## src/rtl/delay_probe_pkg.sv

```systemverilog
// Shared definitions for the delay-path probe sequencer.
//   probe_state_t   : sequencer states
//   RECOVER_CYCLES  : settle time after each capture
//   DEFAULT_*       : default widths used by the top level and the result interface
package delay_probe_pkg;

    typedef enum logic [2:0] {
        ST_IDLE    = 3'd0,
        ST_LAUNCH  = 3'd1,
        ST_WAIT    = 3'd2,
        ST_CAPTURE = 3'd3,
        ST_RECOVER = 3'd4,
        ST_REPORT  = 3'd5
    } probe_state_t;

    localparam int RECOVER_CYCLES    = 8;
    localparam int DEFAULT_NUM_PATHS = 4;
    localparam int DEFAULT_TRIALS_W  = 8;
    localparam int DEFAULT_WAIT_W    = 4;

endpackage

```

## src/rtl/delay_path_probe_ctrl_if.sv

```systemverilog
// Result stream of the delay-path probe sequencer (valid/ready).
//   res_valid : result available          (master -> slave)
//   res_ready : consumer accepts result    (slave -> master)
//   res_path  : path index of the result   (master -> slave)
//   res_hits  : arrivals counted for path  (master -> slave)
interface delay_path_probe_ctrl_if
    import delay_probe_pkg::*;
#(
    parameter int NUM_PATHS = DEFAULT_NUM_PATHS,
    parameter int TRIALS_W  = DEFAULT_TRIALS_W
) ();
    logic                         res_valid;
    logic                         res_ready;
    logic [$clog2(NUM_PATHS)-1:0] res_path;
    logic [TRIALS_W-1:0]          res_hits;

    modport master (output res_valid, output res_path, output res_hits, input res_ready);
    modport slave  (input res_valid, input res_path, input res_hits, output res_ready);
endinterface

```

## src/rtl/probe_capture.sv

```systemverilog
// Per-bit sampling stage for the asynchronous path results.
// Macro PROBE_SYNC_EN:
//   defined   : two-flop synchronizer per bit (metastability-safe, extra latency
//               moves the effective capture point earlier than in raw mode)
//   undefined : a single capture flop per bit (raw sensor mode)
// Ports:
//   clk, rst : clock and synchronous active-high reset
//   din      : raw path results
//   dout     : sampled path results
module probe_capture #(
    parameter int WIDTH = 4
) (
    input  logic             clk,
    input  logic             rst,
    input  logic [WIDTH-1:0] din,
    output logic [WIDTH-1:0] dout
);
    genvar gi;
    generate
        for (gi = 0; gi < WIDTH; gi++) begin : g_bit
`ifdef PROBE_SYNC_EN
            logic metaReg;
            logic syncReg;
            always_ff @(posedge clk) begin
                if (rst) begin
                    metaReg <= 1'b0;
                    syncReg <= 1'b0;
                end else begin
                    metaReg <= din[gi];
                    syncReg <= metaReg;
                end
            end
            assign dout[gi] = syncReg;
`else
            logic capReg;
            always_ff @(posedge clk) begin
                if (rst) begin
                    capReg <= 1'b0;
                end else begin
                    capReg <= din[gi];
                end
            end
            assign dout[gi] = capReg;
`endif
        end
    endgenerate
endmodule

```

## src/rtl/delay_path_probe_ctrl.sv

```systemverilog
// Delay-path probe sequencer: launches a transition into each path in turn,
// samples the path output W cycles later, counts in-time arrivals over the
// programmed number of trials and reports one hit count per path.
// Optional macro PROBE_SYNC_EN selects a 2-flop synchronizer in probe_capture.
// Ports:
//   clk, rst      : clock, synchronous active-high reset
//   start         : begin a campaign (IDLE only, ignored when trials == 0)
//   trials        : launches per path, latched on accepted start
//   wait_cycles   : launch-to-capture wait, latched on start, 0 behaves as 1
//   path_launch   : registered launch level per path
//   path_result   : asynchronous path outputs
//   busy          : campaign in progress
//   resIf         : result stream (valid/ready, path index, hit count)
module delay_path_probe_ctrl
    import delay_probe_pkg::*;
#(
    parameter int NUM_PATHS = DEFAULT_NUM_PATHS,
    parameter int TRIALS_W  = DEFAULT_TRIALS_W,
    parameter int WAIT_W    = DEFAULT_WAIT_W
) (
    input  logic                  clk,
    input  logic                  rst,
    input  logic                  start,
    input  logic [TRIALS_W-1:0]   trials,
    input  logic [WAIT_W-1:0]     wait_cycles,
    output logic [NUM_PATHS-1:0]  path_launch,
    input  logic [NUM_PATHS-1:0]  path_result,
    output logic                  busy,
    delay_path_probe_ctrl_if.master resIf
);
    localparam int PIDX_W = $clog2(NUM_PATHS);
    // One down-counter serves both WAIT and RECOVER, so it must hold either length.
    localparam int CNT_W  = (WAIT_W > 3) ? WAIT_W : 3;

    probe_state_t         stateReg, stateNext;
    logic [PIDX_W-1:0]    pathReg;
    logic [TRIALS_W-1:0]  trialReg, hitsReg, trialsCfgReg;
    logic [WAIT_W-1:0]    waitCfgReg;
    logic [CNT_W-1:0]     cntReg;
    logic [NUM_PATHS-1:0] launchReg, toggleVec, capturedVec;
    logic                 startOk, cntDone, lastPath, arrived, resFire;
    logic                 resValid;
    logic [PIDX_W-1:0]    resPath;
    logic [TRIALS_W-1:0]  resHits;

    probe_capture #(.WIDTH(NUM_PATHS)) u_capture (
        .clk  (clk),
        .rst  (rst),
        .din  (path_result),
        .dout (capturedVec)
    );

    assign startOk  = start && (trials != '0);
    assign cntDone  = (cntReg == '0);
    assign lastPath = (pathReg == PIDX_W'(NUM_PATHS - 1));
    assign arrived  = (capturedVec[pathReg] == launchReg[pathReg]);
    assign resFire  = resValid && resIf.res_ready;

    // State register
    always_ff @(posedge clk) begin
        if (rst) begin
            stateReg <= ST_IDLE;
        end else begin
            stateReg <= stateNext;
        end
    end

    // Next-state logic
    always_comb begin
        stateNext = stateReg;
        unique case (stateReg)
            ST_IDLE:    if (startOk) stateNext = ST_LAUNCH;
            ST_LAUNCH:  stateNext = ST_WAIT;
            ST_WAIT:    if (cntDone) stateNext = ST_CAPTURE;
            ST_CAPTURE: stateNext = ST_RECOVER;
            ST_RECOVER: if (cntDone) stateNext = (trialReg < trialsCfgReg) ? ST_LAUNCH : ST_REPORT;
            ST_REPORT:  if (resFire) stateNext = lastPath ? ST_IDLE : ST_LAUNCH;
            default:    stateNext = ST_IDLE;
        endcase
    end

    // Outputs; result fields read as zero outside REPORT
    always_comb begin
        busy     = (stateReg != ST_IDLE);
        resValid = (stateReg == ST_REPORT);
        resPath  = resValid ? pathReg : '0;
        resHits  = resValid ? hitsReg : '0;
    end

    assign resIf.res_valid = resValid;
    assign resIf.res_path  = resPath;
    assign resIf.res_hits  = resHits;
    assign path_launch     = launchReg;

    // Counters and latched configuration
    always_ff @(posedge clk) begin
        if (rst) begin
            pathReg      <= '0;
            trialReg     <= '0;
            hitsReg      <= '0;
            trialsCfgReg <= '0;
            waitCfgReg   <= '0;
            cntReg       <= '0;
        end else begin
            case (stateReg)
                ST_IDLE: begin
                    if (startOk) begin
                        trialsCfgReg <= trials;
                        waitCfgReg   <= (wait_cycles == '0) ? WAIT_W'(1) : wait_cycles;
                        pathReg      <= '0;
                        trialReg     <= '0;
                        hitsReg      <= '0;
                    end
                end
                // Load W-1 so WAIT lasts exactly W cycles.
                ST_LAUNCH: cntReg <= CNT_W'(waitCfgReg) - 1'b1;
                ST_WAIT: if (!cntDone) cntReg <= cntReg - 1'b1;
                ST_CAPTURE: begin
                    if (arrived && (hitsReg != '1)) begin
                        hitsReg <= hitsReg + 1'b1;
                    end
                    trialReg <= trialReg + 1'b1;
                    cntReg   <= CNT_W'(RECOVER_CYCLES - 1);
                end
                ST_RECOVER: if (!cntDone) cntReg <= cntReg - 1'b1;
                ST_REPORT: begin
                    if (resFire && !lastPath) begin
                        pathReg  <= pathReg + 1'b1;
                        trialReg <= '0;
                        hitsReg  <= '0;
                    end
                end
                default: ;
            endcase
        end
    end

    // Only the selected path toggles, on the edge that leaves LAUNCH; the rest
    // keep their level, and levels carry over between campaigns.
    genvar gi;
    generate
        for (gi = 0; gi < NUM_PATHS; gi++) begin : g_toggle
            assign toggleVec[gi] = (stateReg == ST_LAUNCH) && (pathReg == PIDX_W'(gi));
        end
    endgenerate

    always_ff @(posedge clk) begin
        if (rst) begin
            launchReg <= '0;
        end else begin
            launchReg <= launchReg ^ toggleVec;
        end
    end
endmodule

```

## src/flat_wrapper.sv

```systemverilog
// flat-port wrapper written by rule: the top's interface ports become plain ports
module delay_path_probe_ctrl_flat import delay_probe_pkg::*;
#(
    parameter int NUM_PATHS = DEFAULT_NUM_PATHS,
    parameter int TRIALS_W  = DEFAULT_TRIALS_W,
    parameter int WAIT_W    = DEFAULT_WAIT_W
)
  (clk, rst, start, trials, wait_cycles, path_launch, path_result, busy, resIf_res_valid, resIf_res_path, resIf_res_hits, resIf_res_ready);
  delay_path_probe_ctrl_if #(.NUM_PATHS(NUM_PATHS), .TRIALS_W(TRIALS_W)) resIf_i ();
  input  logic clk;
  input  logic rst;
  input  logic start;
  input  logic [TRIALS_W-1:0] trials;
  input  logic [WAIT_W-1:0] wait_cycles;
  output logic [NUM_PATHS-1:0] path_launch;
  input  logic [NUM_PATHS-1:0] path_result;
  output logic busy;
  output wire logic [$bits(resIf_i.res_valid)-1:0] resIf_res_valid;
  output wire logic [$bits(resIf_i.res_path)-1:0] resIf_res_path;
  output wire logic [$bits(resIf_i.res_hits)-1:0] resIf_res_hits;
  input wire logic [$bits(resIf_i.res_ready)-1:0] resIf_res_ready;
  assign resIf_res_valid = resIf_i.res_valid;
  assign resIf_res_path = resIf_i.res_path;
  assign resIf_res_hits = resIf_i.res_hits;
  assign resIf_i.res_ready = resIf_res_ready;
  delay_path_probe_ctrl #(.NUM_PATHS(NUM_PATHS), .TRIALS_W(TRIALS_W), .WAIT_W(WAIT_W)) u_core (.clk(clk), .rst(rst), .start(start), .trials(trials), .wait_cycles(wait_cycles), .path_launch(path_launch), .path_result(path_result), .busy(busy), .resIf(resIf_i));
endmodule
```

## config.mk

```make
export PLATFORM = asap7
export DESIGN_NAME = delay_path_probe_ctrl_flat
export DESIGN_NICKNAME = d
export VERILOG_FILES = /design/src/rtl/delay_probe_pkg.sv /design/src/rtl/delay_path_probe_ctrl_if.sv /design/src/rtl/probe_capture.sv /design/src/rtl/delay_path_probe_ctrl.sv /design/src/flat_wrapper.sv
export SDC_FILE = /design/constraint.sdc
export NUM_CORES = 1
export LEC_CHECK = 0
export BUFFER_PORTS_ARGS = -buffer_cell BUFx4_ASAP7_75t_R
export CAP_MARGIN = 20
export CORE_MARGIN = 3
export CORE_UTILIZATION = 25
export CORNER = BC
export DETAILED_ROUTE_END_ITERATION = 8
export SETUP_SLACK_MARGIN = 5.0
export SKIP_CTS_REPAIR_TIMING = 1
export SLEW_MARGIN = 40
export SYNTH_ARGS = -nofsm -noshare
export SYNTH_HDL_FRONTEND = slang
export SYNTH_HIERARCHICAL = 1
export SYNTH_MINIMUM_KEEP_SIZE = 0
export SYNTH_SLANG_ARGS = --single-unit
```

## constraint.sdc

```tcl
# times in ps, capacitances in fF
create_clock -name clk -period 230 [get_ports clk]
set_clock_uncertainty 15 [all_clocks]
set_input_delay 46 -clock clk [delete_from_list [all_inputs] [get_ports clk]]
set_output_delay 46 -clock clk [all_outputs]
set_load 1 [all_outputs]
```

* After elaboration in Yosys (flattened, before gate mapping)
Cells that the tools add are included.
Word-level totals: flip-flop bits (word level) 45, logic and storage cells 86
Operators by class: $add $sub $neg 5, magnitude comparators 2, equal/unequal tests 17, mux-type cells 24, bitwise operators 1, reduce and logical (&&, ||, !) cells 25
Operators by type and width (count):
- $pmux 8 s3 | 2
- $mux 8 | 4
- $pmux 3 s6 | 1
- $add 8x1->8 const B | 2
- $mux 3 | 5
- $pmux 4 s3 | 1
- $ne 2x1->1 const B | 5
- $reduce_bool 3->1 | 3
- $logic_and 1x1->1 | 8
- $logic_not 4->1 | 2
- $lt 8x8->1 | 1
- $mux 4 | 2
- $ne 8x8->1 const B | 1
- $reduce_and 4->1 | 2
- $reduce_bool 8->1 | 1
- $sub 4x1->4 const B | 2
- $eq 3x2->1 const B | 2
- $eq 3x3->1 const B | 2
- $mux 2 | 3
- $reduce_and 3->1 | 2
- $bmux 1 s2 | 2
- $eq 2x2->1 const B | 2
- $ne 2x2->1 const B | 2
- $pmux 2 s2 | 1
- other kinds (13) | 16

* Longest topological paths before layout
depth after elaboration 6, gate-level depth with buffers 9, mapped depth without buffers 7

* Hierarchy
Netlist, hierarchy kept.
Modules (own cells, without submodules):
- delay_path_probe_ctrl | times used 1, cells an instance 304, area an instance 37.237 um^2, seq. area each 11.956 um^2
- probe_capture | times used 1, cells an instance 17, area an instance 2.304 um^2, seq. area each 1.166 um^2

* Least setup slack after synthesis
No wires, ideal clock.
path kind register -> register, start point register u_core.hitsReg[1], end point register u_core.hitsReg[5], setup time 10.1 ps, arrival time 210.5 ps, required time 204.9 ps, setup slack -5.6 ps, stages on the path, launching flop included 9, buffers on the path 2, cell sequence DFFHQNx1 BUFx6f OR4x1 OR4x1 OA21x2 OA21x2 BUFx6f OR2x2 AO33x2
Between the ends: cells in the longest elaborated chain, start to end 4
Ends and longest elaborated chain:
- start, declared | RTL line delay_path_probe_ctrl.sv:37 | logic [TRIALS_W-1:0] trialReg, hitsReg, trialsCfgReg;
- start signal, assigned | RTL line delay_path_probe_ctrl.sv:120 | hitsReg <= hitsReg + 1'b1;
- branches (longest 4 deep; another with $add 8x1->8)
Parallel ways; which one is timed is not known. The select of a mux whose other input is x is not followed. A chain may end at the register's enable or synchronous reset.

* Worst setup path in the final report
start point register u_core.stateReg[1], end point output port resIf_res_hits[0]
Between the ends: cells in the longest elaborated chain, start to end 2
Ends and longest elaborated chain:
- start, declared | RTL line delay_path_probe_ctrl.sv:35 | probe_state_t stateReg, stateNext;
- start signal, assigned | RTL line delay_path_probe_ctrl.sv:64 | stateReg <= stateNext;
- $eq 3x3->1 | RTL line delay_path_probe_ctrl.sv:85 | resValid = (stateReg == ST_REPORT);
- $mux 8 | RTL line delay_path_probe_ctrl.sv:87 | resHits = resValid ? hitsReg : '0;
- end, declared | RTL line flat_wrapper.sv:20 | output wire logic [$bits(resIf_i.res_hits)-1:0] resIf_res_hits;
Every way passes these cells.

==> impl_metrics.csv <==
group,metric,value,unit
status,status,"complete, but fails checks",
status,violations,"setup timing",
critical_path,reg2reg_depth,7,
cells_and_area,nets,393,
synthesis,netlist_area,39.54,um^2
detailed_routing,wire_per_inst,1.832,um
worst_hold_path,hold_path_class,"in -> reg",
worst_hold_path,hold_depth,2,
sta,slew_violations,0,
power_and_ir_drop,finalPower,1074,uW
floorplanning,die_w,18.58,um
detailed_routing,wl,850,um
grt,grt.busiest_layer,"M2",
run,max-cap-violations,0,
grt,grt_pass1_vias,2783,
sta,final-setup-viol-count,11,
synthesis,yosysWarningCount,34,
critical_path,worstSetupEndpointType,"primary output",
synthesis,syn_nets,341,
floorplanning,rows,45,
power_and_ir_drop,p_sw,338.1,uW
power_and_ir_drop,ir_worst_vdd,0.004317,V
detailed_routing,dr.first_iter.drc_count,54,
floorplanning,die_area,345.1,um^2
power_and_ir_drop,pwr-share-comb,42.2,%
detailed_routing,vias_per_cell,6.200,
sta,worst_slew_pin_slew,60.81,ps
synthesis,yosys.area_share.simple,27.43,%
power_and_ir_drop,power.density,21870,mW/mm^2
clocking,cts_buffers,5,
sta,hold_viol,0,
cells_and_area,area_delta_synth_final,24.19,%
clocking,clock_sinks,45,
clocking,cts_buffer_depth,2,
detailed_routing,route.m3.wl,388,um
power_and_ir_drop,p_int,735.9,uW
synthesis,synth_comb_area_leader,"simple AND/OR/NAND/NOR gates",
critical_path,arrival,178,ps
clocking,cts_tree,"done",
placement,hpwl,678.4,um
sta,period_share,103.9,%
detailed_routing,dr_wl_m4,57,um
floorplanning,start_util,25.98,%
grt,track_usage,2.951,%
synthesis,synth_area_leader_cell,"DFFHQNx1",
synthesis,syn_inst,321,
power_and_ir_drop,p_sw_share,31.48,%
floorplanning,die_h,18.58,um
detailed_routing,dr.pass1.iters,4,
cells_and_area,final_common_cell,"DFFHQNx1",
power_and_ir_drop,clock_power_share,20.2,%
cells_and_area,final_cell_mix,"43 x DFFHQNx1, 37 x INVx1, 29 x BUFx4, 29 x BUFx3, 20 x OR3x1",
power_and_ir_drop,pwr-share-seq,37.5,%
cells_and_area,drive_gt1_share,45.19,%
placement,numPortBuffers,35,
cells_and_area,postLayoutCoreUtil,32.26,%
detailed_routing,postRouteAntennaNets,0,
synthesis,netlist-cell-type-count,39,
synthesis,avgSynthCellArea,0.1232,um^2
synthesis,synth_area_leaders,"DFFHQNx1 33%, OA211x2 5.3%, NOR2x1 5.1%, OR3x1 4.6%, INVx1 4.3%",
synthesis,synth_top_area_share,33.19,%
sta,rsz0062_at_grt,"yes",
grt,grt_pass1_wl,1325,um
sta,relSlewSlack,81.00,%
sta,fmax,4.185,GHz
synthesis,synth_compound_area_share,24.56,%
critical_path,regToRegSetupSlack,13,ps
critical_path,cp.required,169,ps
critical_path,path_class,"reg -> out",
power_and_ir_drop,power_leakage,0.03433,uW
clocking,h-tree-depth,2,
synthesis,seq_area_frac_synth,33.19,%
detailed_routing,drc,0,
synthesis,ys_seq_elements,45,
floorplanning,ioPinCount,36,
clocking,clk_pin_slew,19,ps
sta,min_period,239.0,ps
grt,grt_max_degree,24,
synthesis,synth_xor_area_share,4.462,%
sta,fin_ws,-8.967,ps
grt,use_m3,5.427,%
sta,setup_tns,-68.15,ps
grt,globalRouteOverflowTotal,0,
grt,use_m4,1.346,%
critical_path,crit_fanout,5,
floorplanning,core_region_area,152.2,um^2
clocking,cts_root_buffer,"BUFx4",
detailed_routing,via_count,2877,
synthesis,yosys.area_share.adder,0.3319,%
cells_and_area,antenna_cells,0,
placement,gp_congestion,0.5100,
clocking,clock_latency,44,ps
critical_path,worst_setup_path_start_kind,"flop",
grt,globalRoutem2Util,6.266,%
cells_and_area,fillers,720,
detailed_routing,wl_m2,357,um
power groups by stage:
stage	combinational (uW)	clock, uW	sequential (uW)
2_1_floorplan	380	0	405
3_3_place_gp	433	0	416
3_5_place_dp	434	0	416
4_1_cts	436	220	404
5_1_grt	476	229	406
6_report	454	217	403
registers in the layout (all words and copies together), names as in the netlist:
register                       flops
u_core/waitCfgReg                  4
u_core/path_launch                 4
u_core/cntReg                      4
u_core/u_capture/g_bit.capReg      4
u_core/hitsReg                     8
u_core/trialReg                    8
u_core/pathReg                     2
u_core/trialsCfgReg                8
u_core/stateReg                    3
per-stage QoR:
step | instances | instance area (um^2) | setup slack [ps] | hold slack [ps]
after floorplan | 321 | 39.54 | -2.684 | 26.32
after global placement | 447 | 46.04 | 2.869 | 29.16
after detailed placement | 447 | 46.04 | 2.788 | 29.68
after CTS | 455 | 47.14 | -28.83 | 1.588
after global routing | 464 | 49.11 | -15.13 | 0.1502
final | 464 | 49.11 | -8.967 | 2.984
metal layers:
metal	share of wire, %	vias to the layer above
M5	5.4	0
M3	46	99
M1	-	1196
M7	0	-
M6	0	0
M2	42	1556
M4	6.7	26
worst max-delay path, stage by stage (launching register included):
cell      delay [ps]
DFFHQNx1          49
INVx2              8
OR3x2             32
BUFx6f            20
NOR2x2             9
BUFx6f            12
path summary, 6_finish.rpt:
path	start	to
worst max-delay path	u_core/stateReg[1]	resIf_res_hits[0]
worst min-delay path	path_result[3]	u_core/u_capture/g_bit[3].capReg
worst max register to register	u_core/stateReg[1]	u_core/hitsReg[4]
worst min register to register	u_core/waitCfgReg[0]	u_core/waitCfgReg[0]
cell families after synthesis:
group                    after synthesis
XOR/XNOR                              11
adder cells (fa/ha/maj)                1
AND/OR/NAND/NOR                      117
buffers and inverters                 66
AO/OA/AOI/OAI                         81
flip-flops                            45
cell usage after synthesis:
library cell and n:
DFFHQNx1 45, INVx1 39, NOR2x1 23, BUFx2 21, OR3x1 21, NAND2x1 18
OA211x2 18, AND2x2 15, AO21x1 14, AND3x1 12, OA21x2 12, XNOR2x2 10
AOI21x1 9, OR4x1 9, OAI21x1 8, OR2x2 7, AND2x4 4, AO22x1 4
AND4x1 3, AO221x1 3, BUFx6f 3, AO211x2 2, AOI211x1 2, AOI221x1 2
OA22x2 2, OAI22x1 2, AND4x2 1, AND5x1 1, AO32x1 1, AO33x2 1
AOI22x1 1, BUFx3 1, BUFx4f 1, INVx4 1, MAJx2 1, NAND3x1 1
OR3x4 1, OR4x2 1, XOR2x2 1
layout make-up:
type	count	area (um^2)	share of cell area [%]
Multi-Input combinational cell	211	23.04	46.91
Sequential cell	45	13.15	26.78
Timing Repair Buffer	70	7.377	15.02
Tap cell	90	2.624	5.344
Inverter	40	1.823	3.711
Clock buffer	8	1.094	2.227
Power figures use the tool's default switching activity.
